This design was run with a modified .lib file in place of the original IHP SG13G2 PDK's. Gate delays, capacitances and power were changed (see the excerpt below), so these are not the results of the original IHP SG13G2. The PDK's .lef, .gds and wire RC files are unchanged.

$ cat config.mk
export PLATFORM = ihp-sg13g2
export DESIGN_NAME = alu_seq
export DESIGN_NICKNAME = d
export VERILOG_FILES = /design/src/rtl/alu_pkg.sv /design/src/rtl/alu_muldiv.sv /design/src/rtl/alu_seq.sv
export SDC_FILE = /design/constraint.sdc
export NUM_CORES = 1
export LEC_CHECK = 0
export BUFFER_PORTS_ARGS = -buffer_cell sg13g2_buf_1
export CORE_UTILIZATION = 35
export DETAILED_ROUTE_END_ITERATION = 16
export GPL_ROUTABILITY_DRIVEN = 0
export LIB_FILES = /design/modified/sg13g2_stdcell_typ_1p20V_25C.lib
export SLEW_MARGIN = 30
export SYNTH_ARGS = -nofsm -noshare
export SYNTH_HDL_FRONTEND = slang
export SYNTH_SLANG_ARGS = --single-unit
export TNS_END_PERCENT = 100
$ cat constraint.sdc
create_clock -name iClk -period 5.83 [get_ports iClk]
set_input_delay 0.2915 -clock iClk [delete_from_list [all_inputs] [get_ports iClk]]
set_output_delay 0.2915 -clock iClk [all_outputs]
set_load 0.03 [all_outputs]
$ cat src/rtl/alu_pkg.sv
// Shared opcode constants, sequencer state type and opcode helper for the
// sequential ALU.
package alu_pkg;

    localparam logic [3:0] OP_ADD = 4'd0;
    localparam logic [3:0] OP_SUB = 4'd1;
    localparam logic [3:0] OP_OR  = 4'd2;
    localparam logic [3:0] OP_XOR = 4'd3;
    localparam logic [3:0] OP_AND = 4'd4;
    localparam logic [3:0] OP_MUL = 4'd5;
    localparam logic [3:0] OP_DIV = 4'd6;
    localparam logic [3:0] OP_SLL = 4'd7;
    localparam logic [3:0] OP_SRL = 4'd8;
    localparam logic [3:0] OP_SRA = 4'd9;

    typedef enum logic [1:0] {IDLE, ITER, FIX} state_t;

    function automatic logic is_muldiv(input logic [3:0] op);
        return (op == OP_MUL) || (op == OP_DIV);
    endfunction

endpackage

$ cat src/rtl/alu_muldiv.sv
// Bit-serial unsigned shift-add multiplier / restoring divider sharing one
// accumulator/shift-register pair; one bit per step, WIDTH steps.
module alu_muldiv #(
    parameter int WIDTH = 32
) (
    input  logic             clk,
    input  logic             rst,
    input  logic             load,
    input  logic             step,
    input  logic             is_div,
    input  logic [WIDTH-1:0] a_mag,
    input  logic [WIDTH-1:0] b_mag,
    output logic [WIDTH-1:0] res_hi,
    output logic [WIDTH-1:0] res_lo,
    output logic             last
);
    localparam int CW = $clog2(WIDTH);

    logic [WIDTH-1:0] hi, lo, opb;
    logic [CW-1:0]    cnt;
    logic [WIDTH-1:0] hi_n, lo_n;
    logic [WIDTH:0]   sum, shifted, trial;

    // MUL: hi:lo shifts right with the partial sum; DIV: hi is the partial
    // remainder and lo shifts the dividend out while quotient bits shift in.
    always_comb begin
        sum     = {1'b0, hi} + (lo[0] ? {1'b0, opb} : '0);
        shifted = {hi, lo[WIDTH-1]};
        trial   = shifted - {1'b0, opb};
        if (is_div) begin
            hi_n = trial[WIDTH] ? shifted[WIDTH-1:0] : trial[WIDTH-1:0];
            lo_n = {lo[WIDTH-2:0], ~trial[WIDTH]};
        end else begin
            hi_n = sum[WIDTH:1];
            lo_n = {sum[0], lo[WIDTH-1:1]};
        end
    end

    always_ff @(posedge clk) begin
        if (rst) begin
            hi  <= '0;
            lo  <= '0;
            opb <= '0;
            cnt <= '0;
        end else if (load) begin
            hi  <= '0;
            lo  <= a_mag;
            opb <= b_mag;
            cnt <= '0;
        end else if (step) begin
            hi  <= hi_n;
            lo  <= lo_n;
            cnt <= cnt + 1'b1;
        end
    end

    assign res_hi = hi;
    assign res_lo = lo;
    assign last   = (cnt == CW'(WIDTH - 1));

endmodule

$ cat src/rtl/alu_seq.sv
// Sequential ALU: single-cycle logic/arith/shift ops plus multi-cycle signed
// MUL/DIV driven through the alu_muldiv datapath.
module alu_seq #(
    parameter int WIDTH = 32,
    parameter int SHW   = $clog2(WIDTH)
) (
    input  logic             iClk,
    input  logic             iRst,
    input  logic             iStart,
    input  logic [3:0]       iCtrl,
    input  logic [WIDTH-1:0] iA,
    input  logic [WIDTH-1:0] iB,
    output logic             oBusy,
    output logic             oDone,
    output logic [WIDTH-1:0] oC_hi,
    output logic [WIDTH-1:0] oC_lo,
    output logic             oZero,
    output logic             oNeg,
    output logic             oOvf,
    output logic             oDivZero
);
    import alu_pkg::*;

    state_t           state;
    logic             op_div_r, res_neg_r, rem_neg_r, dz_r, ovf_r;
    logic [WIDTH-1:0] a_r;

    logic             b_zero, is_div_op, md_load, md_step, md_last;
    logic [WIDTH-1:0] a_mag, b_mag, md_hi, md_lo;
    logic [WIDTH-1:0] add_b, add_sum, s_lo;
    logic             add_ovf, s_ovf;
    logic [2*WIDTH-1:0] prod;
    logic [WIDTH-1:0] f_hi, f_lo;
    logic [WIDTH-1:0] min_val;

    assign min_val   = {1'b1, {(WIDTH-1){1'b0}}};
    assign b_zero    = (iB == '0);
    assign is_div_op = (iCtrl == OP_DIV);
    assign a_mag     = iA[WIDTH-1] ? -iA : iA;
    assign b_mag     = iB[WIDTH-1] ? -iB : iB;
    assign md_load   = (state == IDLE) && iStart && is_muldiv(iCtrl) && !(is_div_op && b_zero);
    assign md_step   = (state == ITER);

    alu_muldiv #(.WIDTH(WIDTH)) u_muldiv (
        .clk    (iClk),
        .rst    (iRst),
        .load   (md_load),
        .step   (md_step),
        .is_div (op_div_r),
        .a_mag  (a_mag),
        .b_mag  (b_mag),
        .res_hi (md_hi),
        .res_lo (md_lo),
        .last   (md_last)
    );

    always_comb begin
        add_b   = (iCtrl == OP_SUB) ? ~iB : iB;
        add_sum = iA + add_b + WIDTH'(iCtrl == OP_SUB);
        add_ovf = (iA[WIDTH-1] == add_b[WIDTH-1]) && (add_sum[WIDTH-1] != iA[WIDTH-1]);
        s_ovf   = 1'b0;
        case (iCtrl)
            OP_ADD, OP_SUB: begin
                s_lo  = add_sum;
                s_ovf = add_ovf;
            end
            OP_OR:   s_lo = iA | iB;
            OP_XOR:  s_lo = iA ^ iB;
            OP_AND:  s_lo = iA & iB;
            OP_SLL:  s_lo = iA << iB[SHW-1:0];
            OP_SRL:  s_lo = iA >> iB[SHW-1:0];
            OP_SRA:  s_lo = WIDTH'($signed(iA) >>> iB[SHW-1:0]);
            default: s_lo = '0;
        endcase
    end

    // Sign correction of the magnitude results, applied in FIX.
    always_comb begin
        prod = {md_hi, md_lo};
        if (dz_r) begin
            f_hi = '1;
            f_lo = a_r;
        end else if (op_div_r) begin
            f_hi = res_neg_r ? -md_lo : md_lo;
            f_lo = rem_neg_r ? -md_hi : md_hi;
        end else begin
            {f_hi, f_lo} = res_neg_r ? -prod : prod;
        end
    end

    always_ff @(posedge iClk) begin
        if (iRst) begin
            state     <= IDLE;
            oBusy     <= 1'b0;
            oDone     <= 1'b0;
            oC_hi     <= '0;
            oC_lo     <= '0;
            oZero     <= 1'b0;
            oNeg      <= 1'b0;
            oOvf      <= 1'b0;
            oDivZero  <= 1'b0;
            op_div_r  <= 1'b0;
            res_neg_r <= 1'b0;
            rem_neg_r <= 1'b0;
            dz_r      <= 1'b0;
            ovf_r     <= 1'b0;
            a_r       <= '0;
        end else begin
            oDone <= 1'b0;
            case (state)
                IDLE: begin
                    if (iStart) begin
                        if (is_muldiv(iCtrl)) begin
                            op_div_r  <= is_div_op;
                            res_neg_r <= iA[WIDTH-1] ^ iB[WIDTH-1];
                            rem_neg_r <= iA[WIDTH-1];
                            dz_r      <= is_div_op && b_zero;
                            ovf_r     <= is_div_op && (iA == min_val) && (iB == '1);
                            a_r       <= iA;
                            oBusy     <= 1'b1;
                            state     <= (is_div_op && b_zero) ? FIX : ITER;
                        end else begin
                            oC_hi    <= '0;
                            oC_lo    <= s_lo;
                            oZero    <= (s_lo == '0);
                            oNeg     <= s_lo[WIDTH-1];
                            oOvf     <= s_ovf;
                            oDivZero <= 1'b0;
                            oDone    <= 1'b1;
                        end
                    end
                end
                ITER: begin
                    if (md_last) state <= FIX;
                end
                FIX: begin
                    oC_hi    <= f_hi;
                    oC_lo    <= f_lo;
                    oZero    <= ({f_hi, f_lo} == '0);
                    oNeg     <= f_hi[WIDTH-1];
                    oOvf     <= ovf_r;
                    oDivZero <= dz_r;
                    oDone    <= 1'b1;
                    oBusy    <= 1'b0;
                    state    <= IDLE;
                end
                default: state <= IDLE;
            endcase
        end
    end

endmodule

$ cat ihp-sg13g2_excerpts/config.mk
# From ihp-sg13g2/config.mk (excerpt)
# A value set with ?= is a default, which the design's own settings replace.
export DONT_USE_CELLS += \
sg13g2_lgcp_1 \
sg13g2_sighold \
sg13g2_slgcp_1 \
sg13g2_dfrbp_2
export IO_PLACER_V ?= Metal2
export IO_PLACER_H ?= Metal3
export MIN_ROUTING_LAYER    ?= Metal2
export MAX_ROUTING_LAYER    ?= Metal5
$ cat ihp-sg13g2_excerpts/tech.lef
# From ihp-sg13g2/lef/sg13g2_tech.lef (excerpt)
LAYER Metal1
  TYPE ROUTING ;
  DIRECTION HORIZONTAL ;
  PITCH 0.42 ;
  WIDTH 0.16 ;
END Metal1
LAYER Metal2
  TYPE ROUTING ;
  DIRECTION VERTICAL ;
  PITCH 0.48 ;
  WIDTH 0.20 ;
END Metal2
LAYER Metal3
  TYPE ROUTING ;
  DIRECTION HORIZONTAL ;
  PITCH 0.42 ;
  WIDTH 0.20 ;
END Metal3
LAYER Metal4
  TYPE ROUTING ;
  DIRECTION VERTICAL ;
  PITCH 0.48 ;
  WIDTH 0.20 ;
END Metal4
LAYER Metal5
  TYPE ROUTING ;
  DIRECTION HORIZONTAL ;
  PITCH 0.42 ;
  WIDTH 0.20 ;
END Metal5
# From ihp-sg13g2/lef/sg13g2_stdcell.lef (excerpt)
SITE CoreSite
  CLASS CORE ;
  SIZE 0.48 BY 3.78 ;
END CoreSite
$ cat ihp-sg13g2_excerpts/setRC.tcl
# From ihp-sg13g2/setRC.tcl (excerpt)
# Resistance in kohm and capacitance in pF, per um of wire. Final timing uses extracted values instead.
set_layer_rc -layer Metal2 -resistance 2.53519E-03 -capacitance 1.69121E-04
set_layer_rc -layer Metal3 -resistance 1.54329E-03 -capacitance 1.82832E-04
set_layer_rc -layer Metal4 -resistance 6.31424E-04 -capacitance 1.66454E-04
set_layer_rc -layer Metal5 -resistance 6.84051E-04 -capacitance 8.57431E-05
set_wire_rc -signal -resistance 2.07259E-03 -capacitance 1.73072E-04
set_wire_rc -clock -resistance 2.48603E-03 -capacitance 1.44812E-04
$ cat ihp-sg13g2_excerpts/modified/cells.lib
/* Modified .lib (not the original IHP SG13G2 values) */
/* Excerpt of the modified library that the flow read. Cells: for some kinds of gate, the type with
   the most total area after synthesis (run 1). Some cells of the worst setup path after layout (run
   1) are included. Delay tables are given for some arcs of that path, cut to the rows and columns
   near its slews and loads. Where several tables fit an arc's edges, the slowest sets its delay;
   tables that set no delay on this path are left out. The other tables are samples, cut to their
   first index points. Other cells, attributes and tables are omitted. */
/* /design/modified/sg13g2_stdcell_typ_1p20V_25C.lib (modified) */
library (sg13g2_stdcell_typ_1p20V_25C) {
  delay_model : table_lookup;
  capacitive_load_unit (1,pf);
  leakage_power_unit : "1pW";
  time_unit : "1ns";
  voltage_unit : "1V";
  nom_voltage : 1.2;
  power_lut_template (POWER_7x7ds1) {
    variable_1 : input_transition_time;
    variable_2 : total_output_net_capacitance;
  }
  lu_table_template (TIMING_DELAY_7x7ds1) {
    variable_1 : input_net_transition;
    variable_2 : total_output_net_capacitance;
  }
  power_lut_template (passive_POWER_7x1ds1) {
    variable_1 : input_transition_time;
  }
  cell (sg13g2_a21oi_1) {
    area : 9.072;
    cell_leakage_power : 78.9891;
    pin (Y) {
      direction : "output";
      function : "!((A1*A2)+B1)";
      max_capacitance : 0.3;
    }
    pin (A1) {
      direction : "input";
      capacitance : 0.00319476;
    }
    pin (A2) {
      direction : "input";
      capacitance : 0.00323246;
    }
    pin (B1) {
      direction : "input";
      capacitance : 0.00305099;
    }
  }
  cell (sg13g2_a22oi_1) {
    area : 10.8486;
    pin (Y) {
      direction : "output";
      function : "!((A1*A2)+(B1*B2))";
      max_capacitance : 0.3;
      timing () {
        related_pin : "A2";
        timing_sense : negative_unate;
        timing_type : combinational;
        when : "(A1 * B1)";
        cell_rise (TIMING_DELAY_7x7ds1) {
          index_1 ("0.0186, 0.0966");
          index_2 ("0.001, 0.0234");
          values ( \
            "0.0435879, 0.136441", \
            "0.0649204, 0.160425" \
          );
        }
      }
    }
    pin (A1) {
      direction : "input";
      capacitance : 0.00328983;
    }
    pin (A2) {
      direction : "input";
      capacitance : 0.00328143;
    }
    pin (B1) {
      direction : "input";
      capacitance : 0.00322014;
    }
    pin (B2) {
      direction : "input";
      capacitance : 0.00319631;
    }
  }
  cell (sg13g2_and2_1) {
    area : 9.072;
    cell_leakage_power : 93.5748;
    pin (X) {
      direction : "output";
      function : "(A*B)";
      max_capacitance : 0.3;
    }
    pin (A) {
      direction : "input";
      capacitance : 0.00322905;
    }
    pin (B) {
      direction : "input";
      capacitance : 0.00322087;
    }
  }
  cell (sg13g2_and4_1) {
    area : 14.5152;
    pin (X) {
      direction : "output";
      function : "(A*B*C*D)";
      max_capacitance : 0.3;
      timing () {
        related_pin : "A";
        timing_sense : positive_unate;
        timing_type : combinational;
        cell_rise (TIMING_DELAY_7x7ds1) {
          index_1 ("0.0966, 0.174");
          index_2 ("0.001, 0.0234, 0.039");
          values ( \
            "0.115088, 0.18193, 0.21832", \
            "0.13474, 0.202316, 0.238948" \
          );
        }
      }
    }
    pin (A) {
      direction : "input";
      capacitance : 0.00300961;
    }
    pin (B) {
      direction : "input";
      capacitance : 0.00316965;
    }
    pin (C) {
      direction : "input";
      capacitance : 0.00316381;
    }
    pin (D) {
      direction : "input";
      capacitance : 0.00317392;
    }
  }
  cell (sg13g2_buf_1) {
    area : 7.2576;
    cell_leakage_power : 135.69;
    pin (X) {
      direction : "output";
      function : "A";
      max_capacitance : 0.3;
      timing () {
        related_pin : "A";
        timing_sense : positive_unate;
        timing_type : combinational;
        cell_fall (TIMING_DELAY_7x7ds1) {
          index_1 ("0.0186, 0.0966");
          index_2 ("0.039, 0.0648");
          values ( \
            "0.13278, 0.186156", \
            "0.164689, 0.218108" \
          );
        }
      }
    }
    pin (A) {
      direction : "input";
      capacitance : 0.00350825;
    }
  }
  cell (sg13g2_dfrbpq_1) {
    area : 48.9888;
    cell_leakage_power : 617.724;
    pin (Q) {
      direction : "output";
      function : "IQ";
      max_capacitance : 0.3;
      timing () {
        related_pin : "CLK";
        timing_sense : non_unate;
        timing_type : rising_edge;
        cell_rise (TIMING_DELAY_7x7ds1) {
          index_1 ("0.0186, 0.0966, 0.174");
          index_2 ("0.001, 0.0234");
          values ( \
            "0.104729, 0.148443", \
            "0.129902, 0.174", \
            "0.1471, 0.191118" \
          );
        }
      }
    }
    pin (CLK) {
      direction : "input";
      capacitance : 0.00315744;
      internal_power () {
        rise_power (passive_POWER_7x1ds1) {
          index_1 ("0.0186, 0.0966, 0.174");
          values ( \
            "0.0177853, 0.0171634, 0.0172059" \
          );
        }
      }
    }
    pin (D) {
      direction : "input";
      capacitance : 0.00161837;
    }
    pin (RESET_B) {
      direction : "input";
      capacitance : 0.00579879;
    }
    ff (IQ,IQN) {
      clear : "RESET_B'";
      clocked_on : "CLK";
      next_state : "D";
    }
  }
  cell (sg13g2_inv_1) {
    area : 5.4432;
    cell_leakage_power : 36.5419;
    pin (Y) {
      direction : "output";
      function : "!(A)";
      max_capacitance : 0.3;
      timing () {
        related_pin : "A";
        timing_sense : negative_unate;
        timing_type : combinational;
        cell_rise (TIMING_DELAY_7x7ds1) {
          index_1 ("0.0186, 0.0966, 0.174");
          index_2 ("0.001, 0.0234");
          values ( \
            "0.0148066, 0.0611258", \
            "0.02868, 0.0917129", \
            "0.0356107, 0.115942" \
          );
        }
      }
    }
    pin (A) {
      direction : "input";
      capacitance : 0.00329757;
    }
  }
  cell (sg13g2_mux2_1) {
    area : 18.144;
    cell_leakage_power : 229.095;
    pin (X) {
      direction : "output";
      function : "(!S*A0)+(S*A1)";
      max_capacitance : 0.3;
      timing () {
        related_pin : "A1";
        timing_sense : positive_unate;
        timing_type : combinational;
        cell_fall (TIMING_DELAY_7x7ds1) {
          index_1 ("0.0186, 0.0966");
          index_2 ("0.001, 0.0234");
          values ( \
            "0.0669255, 0.11852", \
            "0.0887857, 0.141062" \
          );
        }
      }
    }
    pin (A0) {
      direction : "input";
      capacitance : 0.00339227;
    }
    pin (A1) {
      direction : "input";
      capacitance : 0.00351922;
    }
    pin (S) {
      direction : "input";
      capacitance : 0.00616138;
    }
  }
  cell (sg13g2_nand2_1) {
    area : 7.2576;
    cell_leakage_power : 52.8096;
    pin (Y) {
      direction : "output";
      function : "!(A*B)";
      max_capacitance : 0.3;
    }
    pin (A) {
      direction : "input";
      capacitance : 0.00409802;
    }
    pin (B) {
      direction : "input";
      capacitance : 0.00422893;
    }
  }
  cell (sg13g2_nand4_1) {
    area : 10.8864;
    pin (Y) {
      direction : "output";
      function : "!(A*B*C*D)";
      max_capacitance : 0.3;
      timing () {
        related_pin : "A";
        timing_sense : negative_unate;
        timing_type : combinational;
        cell_fall (TIMING_DELAY_7x7ds1) {
          index_1 ("0.174, 0.3294");
          index_2 ("0.001, 0.0234");
          values ( \
            "0.0711921, 0.211921", \
            "0.0896455, 0.253977" \
          );
        }
      }
    }
    pin (A) {
      direction : "input";
      capacitance : 0.00407686;
    }
    pin (B) {
      direction : "input";
      capacitance : 0.00427468;
    }
    pin (C) {
      direction : "input";
      capacitance : 0.00430128;
    }
    pin (D) {
      direction : "input";
      capacitance : 0.00425906;
    }
  }
  cell (sg13g2_nor2_1) {
    area : 7.2576;
    cell_leakage_power : 100.337;
    pin (Y) {
      direction : "output";
      function : "!(A+B)";
      max_capacitance : 0.3;
    }
    pin (A) {
      direction : "input";
      capacitance : 0.00395288;
    }
    pin (B) {
      direction : "input";
      capacitance : 0.00379478;
    }
  }
  cell (sg13g2_nor4_1) {
    area : 10.8864;
    pin (Y) {
      direction : "output";
      function : "!(A+B+C+D)";
      max_capacitance : 0.3;
      timing () {
        related_pin : "A";
        timing_sense : negative_unate;
        timing_type : combinational;
        cell_fall (TIMING_DELAY_7x7ds1) {
          index_1 ("0.0966, 0.174");
          index_2 ("0.001, 0.0234");
          values ( \
            "0.0377411, 0.077916", \
            "0.0503501, 0.100112" \
          );
        }
      }
    }
    pin (A) {
      direction : "input";
      capacitance : 0.00388277;
    }
    pin (B) {
      direction : "input";
      capacitance : 0.0039039;
    }
    pin (C) {
      direction : "input";
      capacitance : 0.00386403;
    }
    pin (D) {
      direction : "input";
      capacitance : 0.00368237;
    }
  }
  cell (sg13g2_o21ai_1) {
    area : 9.072;
    cell_leakage_power : 108.91;
    pin (Y) {
      direction : "output";
      function : "!((A1+A2)*B1)";
      max_capacitance : 0.3;
      timing () {
        related_pin : "A1";
        timing_sense : negative_unate;
        timing_type : combinational;
        cell_rise (TIMING_DELAY_7x7ds1) {
          index_1 ("0.0186, 0.0966, 0.174");
          index_2 ("0.001, 0.0234, 0.039");
          values ( \
            "0.0501311, 0.16772, 0.248238", \
            "0.0715112, 0.192024, 0.272754", \
            "0.085413, 0.212824, 0.293849" \
          );
        }
      }
      internal_power () {
        related_pin : "B1";
        rise_power (POWER_7x7ds1) {
          index_1 ("0.0186, 0.0966, 0.174");
          index_2 ("0.001, 0.0234, 0.039");
          values ( \
            "0.00203685, 0.00265452, 0.00264535", \
            "0.00185239, 0.00237064, 0.00241751", \
            "0.00203072, 0.00219666, 0.00236066" \
          );
        }
      }
    }
    pin (A1) {
      direction : "input";
      capacitance : 0.00519219;
    }
    pin (A2) {
      direction : "input";
      capacitance : 0.00514452;
    }
    pin (B1) {
      direction : "input";
      capacitance : 0.00494283;
    }
  }
  cell (sg13g2_or2_1) {
    area : 9.072;
    cell_leakage_power : 110.299;
    pin (X) {
      direction : "output";
      function : "(A+B)";
      max_capacitance : 0.3;
    }
    pin (A) {
      direction : "input";
      capacitance : 0.00348094;
    }
    pin (B) {
      direction : "input";
      capacitance : 0.00323894;
    }
  }
  cell (sg13g2_or3_1) {
    area : 12.7008;
    pin (X) {
      direction : "output";
      function : "(A+B+C)";
      max_capacitance : 0.3;
      timing () {
        related_pin : "B";
        timing_sense : positive_unate;
        timing_type : combinational;
        cell_fall (TIMING_DELAY_7x7ds1) {
          index_1 ("0.0186, 0.0966, 0.174, 0.3294");
          index_2 ("0.001, 0.0234, 0.039, 0.0648");
          values ( \
            "0.092237, 0.146228, 0.173472, 0.216129", \
            "0.112516, 0.166699, 0.194237, 0.236813", \
            "0.127562, 0.182884, 0.210604, 0.253412", \
            "0.150585, 0.208303, 0.236385, 0.279579" \
          );
        }
      }
    }
    pin (A) {
      direction : "input";
      capacitance : 0.00365786;
    }
    pin (B) {
      direction : "input";
      capacitance : 0.00356396;
    }
    pin (C) {
      direction : "input";
      capacitance : 0.00338834;
    }
  }
  cell (sg13g2_tiehi) {
    area : 7.2576;
    cell_leakage_power : 63.292;
    pin (L_HI) {
      direction : "output";
      function : "1";
    }
  }
  cell (sg13g2_xnor2_1) {
    area : 14.5152;
    cell_leakage_power : 126.599;
    pin (Y) {
      direction : "output";
      function : "!(A^B)";
      max_capacitance : 0.3;
      timing () {
        related_pin : "A";
        timing_sense : non_unate;
        timing_type : combinational;
        cell_fall (TIMING_DELAY_7x7ds1) {
          index_1 ("0.174, 0.3294");
          index_2 ("0.001, 0.0234");
          values ( \
            "0.0853882, 0.189042", \
            "0.108476, 0.236004" \
          );
        }
      }
      internal_power () {
        related_pin : "B";
        rise_power (POWER_7x7ds1) {
          index_1 ("0.0186, 0.0966, 0.174");
          index_2 ("0.001, 0.0234");
          values ( \
            "0.0151934, 0.0151303", \
            "0.0145494, 0.0148505", \
            "0.01456, 0.0148771" \
          );
        }
      }
    }
    pin (A) {
      direction : "input";
      capacitance : 0.00764563;
    }
    pin (B) {
      direction : "input";
      capacitance : 0.0069201;
    }
  }
}
The following results are with the modified .lib, not the original.
; Cells and area after synthesis (run 1), for the excerpt's cell types
[synth_cell_usage]
columns = lib_cell, n, total_area_um2
row1 = dfrbpq_1, 209, 10238.7
row2 = xnor2_1, 290, 4209.4
row3 = o21ai_1, 455, 4127.8
row4 = nand2_1, 544, 3948.1
row5 = a21oi_1, 386, 3501.8
row6 = buf_1, 364, 2641.8
row7 = nor2_1, 300, 2177.3
row8 = mux2_1, 110, 1995.8
row9 = a22oi_1, 136, 1475.4
row10 = and2_1, 91, 825.6
row11 = inv_1, 136, 740.3
row12 = nor4_1, 45, 489.9
row13 = nand4_1, 44, 479.0
row14 = or2_1, 45, 408.2
row15 = or3_1, 18, 228.6
row16 = and4_1, 9, 130.6
row17 = tiehi, 1, 7.3
row18 = types not in the excerpt (21), 907, 10926.3
row19 = total, 4090, 48551.8

; Cell delays on the worst setup path of the routed design (run 1)
; Extracted parasitics: loads include the wires, and delays are computed at the effective capacitance, not at the whole load.
[layout_launch]
path_type = input -> register
port_arrival_ns = 0.2915
[layout_path_arcs]
columns = lib_cell, pins, edge_in_out, wire_delay_in_ns, in_slew_ns, load_pF, arc_delay_ns, t_out_ns
row1 = buf_1, A to X, fall to fall, 0.0000, 0.0001, 0.0606, 0.1682, 0.4597
row2 = or3_1, B to X, fall to fall, 0.0015, 0.1781, 0.0436, 0.2184, 0.6797
row3 = nor2_1, B to Y, fall to rise, 0.0006, 0.1088, 0.0579, 0.2398, 0.9201
row4 = buf_1, A to X, rise to rise, 0.0011, 0.2845, 0.0713, 0.3017, 1.2230
row5 = buf_1, A to X, rise to rise, 0.0038, 0.2737, 0.0566, 0.2629, 1.4897
row6 = buf_1, A to X, rise to rise, 0.0018, 0.2189, 0.0516, 0.2399, 1.7314
row7 = buf_1, A to X, rise to rise, 0.0005, 0.1999, 0.0536, 0.2419, 1.9738
row8 = nand4_1, A to Y, rise to fall, 0.0001, 0.2072, 0.0052, 0.1024, 2.0762
row9 = mux2_1, A1 to X, fall to fall, 0.0000, 0.0831, 0.0115, 0.1094, 2.1857
row10 = or3_1, B to X, fall to fall, 0.0001, 0.0408, 0.0153, 0.1324, 2.3182
row11 = nand2b_1, A_N to Y, fall to fall, 0.0002, 0.0515, 0.0037, 0.0614, 2.3798
row12 = a21o_1, B1 to X, fall to fall, 0.0000, 0.0289, 0.0190, 0.1037, 2.4835
row13 = a22oi_1, A2 to Y, fall to rise, 0.0005, 0.0539, 0.0188, 0.1279, 2.6119
row14 = nor4_1, A to Y, rise to fall, 0.0002, 0.1343, 0.0058, 0.0535, 2.6656
row15 = nor4_1, A to Y, fall to rise, 0.0001, 0.0349, 0.0207, 0.2099, 2.8756
row16 = xnor2_1, A to Y, rise to fall, 0.0003, 0.2302, 0.0044, 0.1110, 2.9868
row17 = a21oi_1, A2 to Y, fall to rise, 0.0000, 0.0593, 0.0142, 0.1054, 3.0923
row18 = and4_1, A to X, rise to rise, 0.0001, 0.1078, 0.0077, 0.1378, 3.2302
row19 = nand4_1, B to Y, rise to fall, 0.0001, 0.0446, 0.0067, 0.0880, 3.3183
row20 = nand2_1, A to Y, fall to rise, 0.0001, 0.0773, 0.0021, 0.0298, 3.3481
[layout_capture]
t_arrival_ns = 3.3481
required_time_ns = 6.0269
path_slack_ns = 2.6788

The following results are with the modified .lib, not the original.
==> results.toml, run 1 <==
[run_status]
status = "finished clean"

[floorplan]
die_height_um = 407
dieArea_mm2 = 0.166
start_util_pct = 35.2
coreArea_mm2 = 0.138
rows = 98
fp.dieW_um = 407
boundaryPins = 141
tapCellCount = 0

[global_routing]
grt_pass1_wl_um = 218000
grt_pass1_vias = 29000
metal4_usage_pct = 1.42
overflow = 0
use_metal2_pct = 26.1
grt_max_degree = 9
busiest_layer = "Metal2"
antenna_found_initial = 0
grtUsageTotal_pct = 11.3
grt.metal3_usage_pct = 18.3

[cts]
cts_tree = "built"
cts_root_buf = "buf_16"
holdBufCountCts = 0
cts_setup_buffers = 0
cts_buffers = 32
htree_num_levels = 2
clock_latency_ps = 280
clk_pin_slew_ps = 30
cts.sinks = 209
cts_resized = 0
clockBufferDepth = 3

[layout]
diodes = 0
fin_util_pct = 37.6
final_cells = 4431
syn_to_final_growth_pct = 6.65
multi_input_area_mm2 = 0.0334
drive_gt1_share_pct = 1.15
seq_area_mm2 = 0.0102
fillers = 9267
post-route-cell-area_mm2 = 0.0518
final_nets = 4501

[logic_synthesis]
yosys.area.top_type = "dfrbpq_1"
ys_warn_count = 1
ys_ff_latch = 209
syn_area_per_cell_um2 = 11.9
yosysSeqAreaShare_pct = 21.1
synth_ff_type = "dfrbpq_1"
synth_cell_types = 38
netlist_instances = 4090
syn-cell-area_mm2 = 0.0486
synth_area_leaders = "dfrbpq_1 (21%), xnor2_1 (8.7%), o21ai_1 (8.5%)"
yosysMostFrequentCell = "nand2_1"
yosysTopAreaCellShare_pct = 21.1
yosys-top-cells-count = "nand2_1 (544), o21ai_1 (455), a21oi_1 (386)"

[critical_path]
cp.arrival_ps = 3350
path_class = "in2reg"
critical_path.max_fanout = 8
worst_setup_path_start_kind = "primary input"
cp-end-kind = "flop"
cp.required_ps = 6030

[placement]
place_area_mm2 = 0.0503
portBuffers = 140
hpwlAfterDp_um = 125000
pre_cts_ws_ps = 2500
dpl.cell_count = 4396

[timing]
finalHoldViolations = 0
holdWs_ps = 202
maxClockFrequency_mhz = 317
finClkSkew_ps = 10.1
relSlewSlack_pct = 83.8
setup-tns-final_ps = 0
rsz0062_at_grt = "false"
finalCritPeriodShare_pct = 54.1
tightest_slew_ps = 407
maxSlewViolCount = 0
setup_violations = 0
fin_ws_ps = 2680
fin_crit_ps = 3150
drv_fanout = 0

[route]
first_iter_violations = 2553
vias_per_cell = 6.92
drc = 0
antenna_left = 0
via_count = 30700
post_drt_wl_per_cell_um = 33.7
wirelength_um = 149000
dr.pass1.iters = 5

[pwr]
power.switching_mw = 1.52
leakage_nw = 5900
internal-power_mw = 4.74
p_total_mw = 6.27
p_seq_share_pct = 52.3
clkPwrFrac_pct = 23.9
swShare_pct = 24.3
powerDensity_mw_per_mm2 = 121
power_frac_comb_pct = 23.8
peakVddDrop_v = 0.00676

[hold_path]
hp-class = "reg2reg"

[job]
maxCapViolations = 0
-- logic make-up after synthesis --
| logic type | count (synthesis) | share of synthesized area, % |
|---|---|---|
| other | 1 | 0.0149 |
| buffers and inverters | 637 | 10.1 |
| AOI/OAI and AO/OA | 1143 | 23.6 |
| muxes | 136 | 6.15 |
| and+or+nand+nor | 1573 | 27.4 |
| xor gates and xnor gates | 391 | 11.7 |
| DFF | 209 | 21.1 |
-- final timing paths --
kind                                         start                  end  slack [ps]  depth (start not counted)
worst min-delay path                       a_r[18]              a_r[18]         200                          2
worst max-delay path                      iCtrl[2]                oZero        2680                         20
worst max register to register  u_muldiv.res_hi[1]  u_muldiv.res_hi[13]        2850                         19
worst min register to register             a_r[18]              a_r[18]         200                          2
-- power by group through the flow --
stage | clock [mW] | sequential, mW | combinational, mW
after global routing | 1.55 | 3.28 | 1.60
after CTS | 1.49 | 3.28 | 1.46
final | 1.50 | 3.28 | 1.49
after floorplan | 0 | 3.29 | 1.16
after global placement | 0 | 3.30 | 1.45
after detailed placement | 0 | 3.30 | 1.46
-- worst max-delay path, stage by stage --
cell and delay, ps:
buf_1 170, or3_1 220, nor2_1 240, buf_1 300, buf_1 260, buf_1 240, buf_1 240, nand4_1 100
mux2_1 110, or3_1 130, nand2b_1 60, a21o_1 100, a22oi_1 130, nor4_1 50, nor4_1 210, xnor2_1 110
a21oi_1 110, and4_1 140, nand4_1 90, nand2_1 30
-- state kept, by name (all words and copies together), names as in the netlist, 2 cells and up --
name,cells
u_muldiv.res_hi,32
oC_lo,32
a_r,31
u_muldiv.opb,32
u_muldiv.cnt,5
state,2
oC_hi,32
u_muldiv.res_lo,32
-- cell type report --
class / count / share of cell area (%)
multi-input combinational: 3243 / 64.5
sequential: 209 / 19.8
inverter: 139 / 1.47
tie: 209 / 2.93
clock inverter: 2 / 0.0455
clock buffer: 33 / 2.89
timing repair buffer: 596 / 8.35
-- metal layers --
metal   wire length (µm)  vias to the layer above
Metal5               896                        -
Metal4             14300                       85
Metal3             67200                     1712
Metal2             66800                    14200
Metal1                 -                    14700
-- layout by cell type, fill, tap and decap left out, drive strengths merged, types with 45 or more instances in the layout --
cell / count
xor2: 101
mux2: 110
nor3: 108
xnor2: 290
dfrbpq: 209
nand2: 546
a21oi: 387
tiehi: 209
nor2b: 66
inv: 141
buf: 629
nand3: 137
nand2b: 104
or2: 45
o21ai: 455
and2: 91
a221oi: 121
a22oi: 136
nor2: 303
nor4: 49
Power figures use the tool's default switching activity.
==> run 2: changes to the inputs <==
Clock period 5.83 ns to 3.15 ns, I/O delays scaled along.
The following results are with the modified .lib, not the original.
==> run 2 against run 1 <==
Critical path depth shrank 2. Flip-flop and latch count is the same. Wire length is 0.22% higher. Largest power group unchanged. Non-clock buffer count increased by 32. Sequential power rose by 85%. Die area did not move. Clock power grew 85%.
==> results.toml, run 2 (same netlist as run 1, synthesis figures left out) <==
[floorplan]
fp.dieW_um = 407
boundaryPins = 141
rows = 98
die_height_um = 407
dieArea_mm2 = 0.166
start_util_pct = 35.2
tapCellCount = 0
coreArea_mm2 = 0.138

[cts]
clockBufferDepth = 3
holdBufCountCts = 0
clock_latency_ps = 270
clk_pin_slew_ps = 30
cts.sinks = 209
htree_num_levels = 2
cts_tree = "built"
cts_buffers = 32
cts_root_buf = "buf_16"
cts_resized = 0
cts_setup_buffers = 0

[global_routing]
overflow = 0
grt_pass1_wl_um = 218000
antenna_found_initial = 0
grtUsageTotal_pct = 11.3
grt_max_degree = 9
grt_pass1_vias = 29100

[route]
routed-wl-metal4_um = 14200
dr.pass1.iters = 5
first_iter_violations = 2666
routed-wl-metal3_um = 67300
drc = 0
post_drt_wl_per_cell_um = 33.5
vias_per_cell = 6.92
antenna_left = 0
wirelength_um = 150000
via_count = 30900
wl_metal2_um = 67700

[placement]
portBuffers = 140
hpwlAfterDp_um = 126000
pre_cts_ws_ps = 255

[pwr]
leakage_nw = 5880
peakVddDrop_v = 0.00719
powerDensity_mw_per_mm2 = 223

[run_status]
status = "finished clean"

[critical_path]
critical_path.max_fanout = 7
worst_setup_path_start_kind = "flop"
path_class = "reg2reg"
cp.required_ps = 3340
cp.arrival_ps = 2940
cp-end-kind = "flop"

[layout]
drive_gt1_share_pct = 1.68
final_common_cell = "buf_1"
diodes = 0
syn_to_final_growth_pct = 7.33
layout_common_cells = "buf_1 (604), nand2_1 (544), o21ai_1 (455)"
final_nets = 4533

[hold_path]
hp-class = "in2reg"

[timing]
rsz0062_at_grt = "false"
finalCritPeriodShare_pct = 87.2
finClkSkew_ps = 7.67
maxClockFrequency_mhz = 364
setup-tns-final_ps = 0
fin_ws_ps = 402
maxSlewViolCount = 0
setup_violations = 0
tightest_slew_ps = 436
relSlewSlack_pct = 82.6
drv_fanout = 0
fin_crit_ps = 2750
finalHoldViolations = 0

[job]
maxCapViolations = 0
## run 2: critical path, cell delays in order, from the launching register on
cell and delay, ps:
dfrbpq_1 170, or4_1 220, nor4_2 140, nand4_1 220
nor4_1 230, and2_1 140, nand3_1 290, buf_1 230
or2_1 120, o21ai_1 100, xnor2_1 100, nor2_1 50
o21ai_1 130, nor2_1 60, nand4_1 100, nor4_1 110
nand4_1 100, a21o_1 120, nand2_1 30
## run 2: cell type report
class / instances / area, µm²
clock inverters: 2 / 23.6
repair buffers: 628 / 4650
tie cells: 209 / 1520
multi-input cells: 3243 / 33400
fillers: 9254 / 85700
flip-flops and latches: 209 / 10200
clock buffers: 33 / 1500
inverters: 139 / 762
## run 2: path summary, 6_finish.rpt
kind	start	endpoint	slack, ps	depth (start not counted)
worst max-delay path	u_muldiv.res_lo[1]	oZero	400	18
worst min register to register	a_r[13]	a_r[13]	200	2
worst max register to register	u_muldiv.res_lo[1]	oZero	400	18
worst min-delay path	iA[10]	a_r[10]	100	3
## run 2: layer usage
| layer | track usage (%) | share of wire [%] | up-vias |
|---|---|---|---|
| Metal1 | - | - | 14800 |
| Metal2 | 26.4 | 45 | 14500 |
| Metal3 | 18.3 | 45 | 1597 |
| Metal4 | 1.35 | 9.5 | 61 |
| Metal5 | 0 | 0.27 | - |
## run 2: power breakdown
group,switching (mW),internal (mW),total (mW)
clock,1.05,1.72,2.77
combinational,1.69,1.10,2.79
sequential,0.0936,5.98,6.07
total,2.84,8.79,11.6
## run 2: metrics by stage
stage,hold slack [ps],instances,power (mW),utilization (%),cell area [µm²]
floorplan,187,4298,8.23,-,50100
finish,96.9,4463,11.6,37.8,52100
global route,37.2,4463,11.9,37.8,52100
CTS,32.6,4463,11.6,37.8,52100
detailed placement,199,4428,8.84,36.7,50600
global placement,195,4427,8.82,36.7,50600
==> run 3: changes to the inputs <==
Settings changed: SYNTH_HIERARCHICAL from default to 1.
The following results are with the modified .lib, not the original.
==> run 3 against run 2 <==
Power decreased by 1.4%. Sequential share of layout area decreased by 0.56 points. Flip-flop and latch count unchanged. Non-clock buffer count increased by 52. Clock power about the same.
==> results.toml, run 3 <==
[critical_path]
reg2reg_setup_slack_ps = 250
critical_path.max_fanout = 8
endpoint = "oZero"
cp-end-kind = "flop"
critPathLaunch = "u_muldiv/res_lo[0]"
r2r_end = "oZero"
cp.arrival_ps = 3090
rr_worst_depth = 19
path_class = "reg2reg"
crit-reg2reg-launch = "u_muldiv/res_lo[0]"
worst_setup_path_start_kind = "flop"
cp.required_ps = 3340

[global_routing]
grt_pass1_wl_um = 228000
antenna_found_initial = 3
grt_pass1_vias = 30300
use_metal2_pct = 26.3
metal4_usage_pct = 0.748
grtUsageTotal_pct = 11.8
overflow = 0
grt.metal3_usage_pct = 20.4
grt_max_degree = 9
busiest_layer = "Metal2"

[timing]
maxSlewViolCount = 0
finalCritPeriodShare_pct = 92.1
finClkSkew_ps = 9.78
rsz0062_at_grt = "false"
relSlewSlack_pct = 79.3
setup-tns-final_ps = 0
drv_fanout = 0
setup_violations = 0
maxClockFrequency_mhz = 345
holdWs_ps = 124
fin_crit_ps = 2900
tightest_slew_ps = 518
finalHoldViolations = 0

[layout]
drive_gt1_share_pct = 1.98
seq_area_mm2 = 0.0102
post-route-cell-area_mm2 = 0.0536
final_common_cell = "buf_1"
multi_input_area_mm2 = 0.0346
final_nets = 4668
layout_common_cells = "buf_1 (638), nand2_1 (504), a21oi_1 (412)"
diodes = 0
fillers = 9183
syn_to_final_growth_pct = 9.21

[floorplan]
fp.dieW_um = 410
tapCellCount = 0
dieArea_mm2 = 0.168
start_util_pct = 35.5
coreArea_mm2 = 0.139
boundaryPins = 141
die_height_um = 410
rows = 98

[placement]
hpwlAfterDp_um = 132000
portBuffers = 140
place_area_mm2 = 0.0521

[run_status]
status = "finished clean"

[logic_synthesis]
syn_area_per_cell_um2 = 12.0
syn-cell-area_mm2 = 0.0491
synth_area_leaders = "dfrbpq_1 (21%), a21oi_1 (7.6%), o21ai_1 (7.5%)"
netlist_instances = 4106
yosysSeqAreaShare_pct = 20.9
yosysTopAreaCellShare_pct = 20.9
synth_cell_types = 40
yosys.area.top_type = "dfrbpq_1"
ys_warn_count = 4
ys_ff_latch = 209
yosys-top-cells-count = "nand2_1 (504), a21oi_1 (412), o21ai_1 (408)"
yosysMostFrequentCell = "nand2_1"
synth_ff_type = "dfrbpq_1"

[pwr]
leakage_nw = 5850
peakVddDrop_v = 0.00797
powerDensity_mw_per_mm2 = 214

[route]
antenna_left = 0
vias_per_cell = 6.98
post_drt_wl_per_cell_um = 34.3
first_iter_violations = 3107
wirelength_um = 158000
via_count = 32100
drc = 0
dr.pass1.iters = 6

[cts]
clock_latency_ps = 280
cts_resized = 0
clk_pin_slew_ps = 30
cts.sinks = 209
cts_buffers = 32
holdBufCountCts = 0
htree_num_levels = 2
cts_tree = "built"
cts_setup_buffers = 0
clockBufferDepth = 3
cts_root_buf = "buf_16"

[hold_path]
hp-class = "in2reg"

[job]
maxCapViolations = 0
==> run 3: changes by cell type after synthesis, sizes merged, moves of 14 or more <==
| cell | change |
|---|---|
| or2 | +15 |
| nand3 | -23 |
| a221oi | -17 |
| mux2 | +56 |
| nor4 | +14 |
| o21ai | -47 |
| nor2 | +94 |
| nand2 | -41 |
| xnor2 | -39 |
| a21oi | +27 |
| buf | -68 |
| nor3 | +35 |
| inv | -20 |
==> run 3: worst min path at each step <==
stage / startpoint / cells past startpoint / slack (ps) / end
CTS: iStart / 5 / 70 / state[1]
global route: iB[30] / 4 / 80 / u_muldiv/opb[31]
detailed placement: oC_hi[28] / 2 / 190 / oC_hi[28]
global placement: a_r[27] / 2 / 190 / a_r[27]
finish: iStart / 5 / 120 / state[1]
floorplan: state[1] / 1 / 180 / state[1]
==> run 3: cell families after synthesis <==
family,share of synthesized area [%]
simple gates,29.4
compound gates,22.3
buf+inv,8.59
xor+xnor,10.8
flops,20.9
mux,8.00
other cells,0.0296
==> run 3: area by class of cell <==
class                           count  share of cell area, %
Clock buffer                       33                   2.79
Clock inverter                      2                 0.0440
Inverter                          119                   1.21
Multi-Input combinational cell   3346                   64.6
Sequential cell                   209                   19.1
Tie cell                          209                   2.83
Timing Repair Buffer              680                   9.45
==> run 3: power breakdown <==
| part | switching [mW] | internal, mW |
|---|---|---|
| clock network | 1.05 | 1.72 |
| logic | 1.63 | 1.05 |
| registers | 0.0720 | 5.96 |
| total | 2.75 | 8.72 |
==> run 3: metal layers <==
metal   part of all wire [%]  routed length, µm
Metal5                   1.0               1650
Metal4                   8.7              13700
Metal3                    47              74500
Metal2                    43              67700
==> run 3: worst max-delay path, cell delays in order, from the launching register on <==
cell and delay (ps):
dfrbpq_1 180, or4_1 220, nor4_2 140, nand4_1 220, nor4_2 150, nand2_1 110, or3_1 170, or3_1 160
or3_1 190, buf_1 210, o21ai_1 130, xor2_1 120, a22oi_1 100, nand2b_1 80, or3_1 110, nor4_1 120
nand4_1 90, nor4_1 110, a22oi_1 130, o21ai_1 80
==> run 3: stage by stage <==
step / power [mW] / util (%) / worst slack [ps] / cells
final: 11.5 / 38.7 / 250 / 4598
after global routing: 11.7 / 38.7 / 69.1 / 4598
after CTS: 11.4 / 38.7 / 290 / 4598
after detailed placement: 8.68 / 37.6 / 54.7 / 4563
after global placement: 8.67 / 37.6 / 121 / 4563
after floorplan: 8.05 / - / 389 / 4313
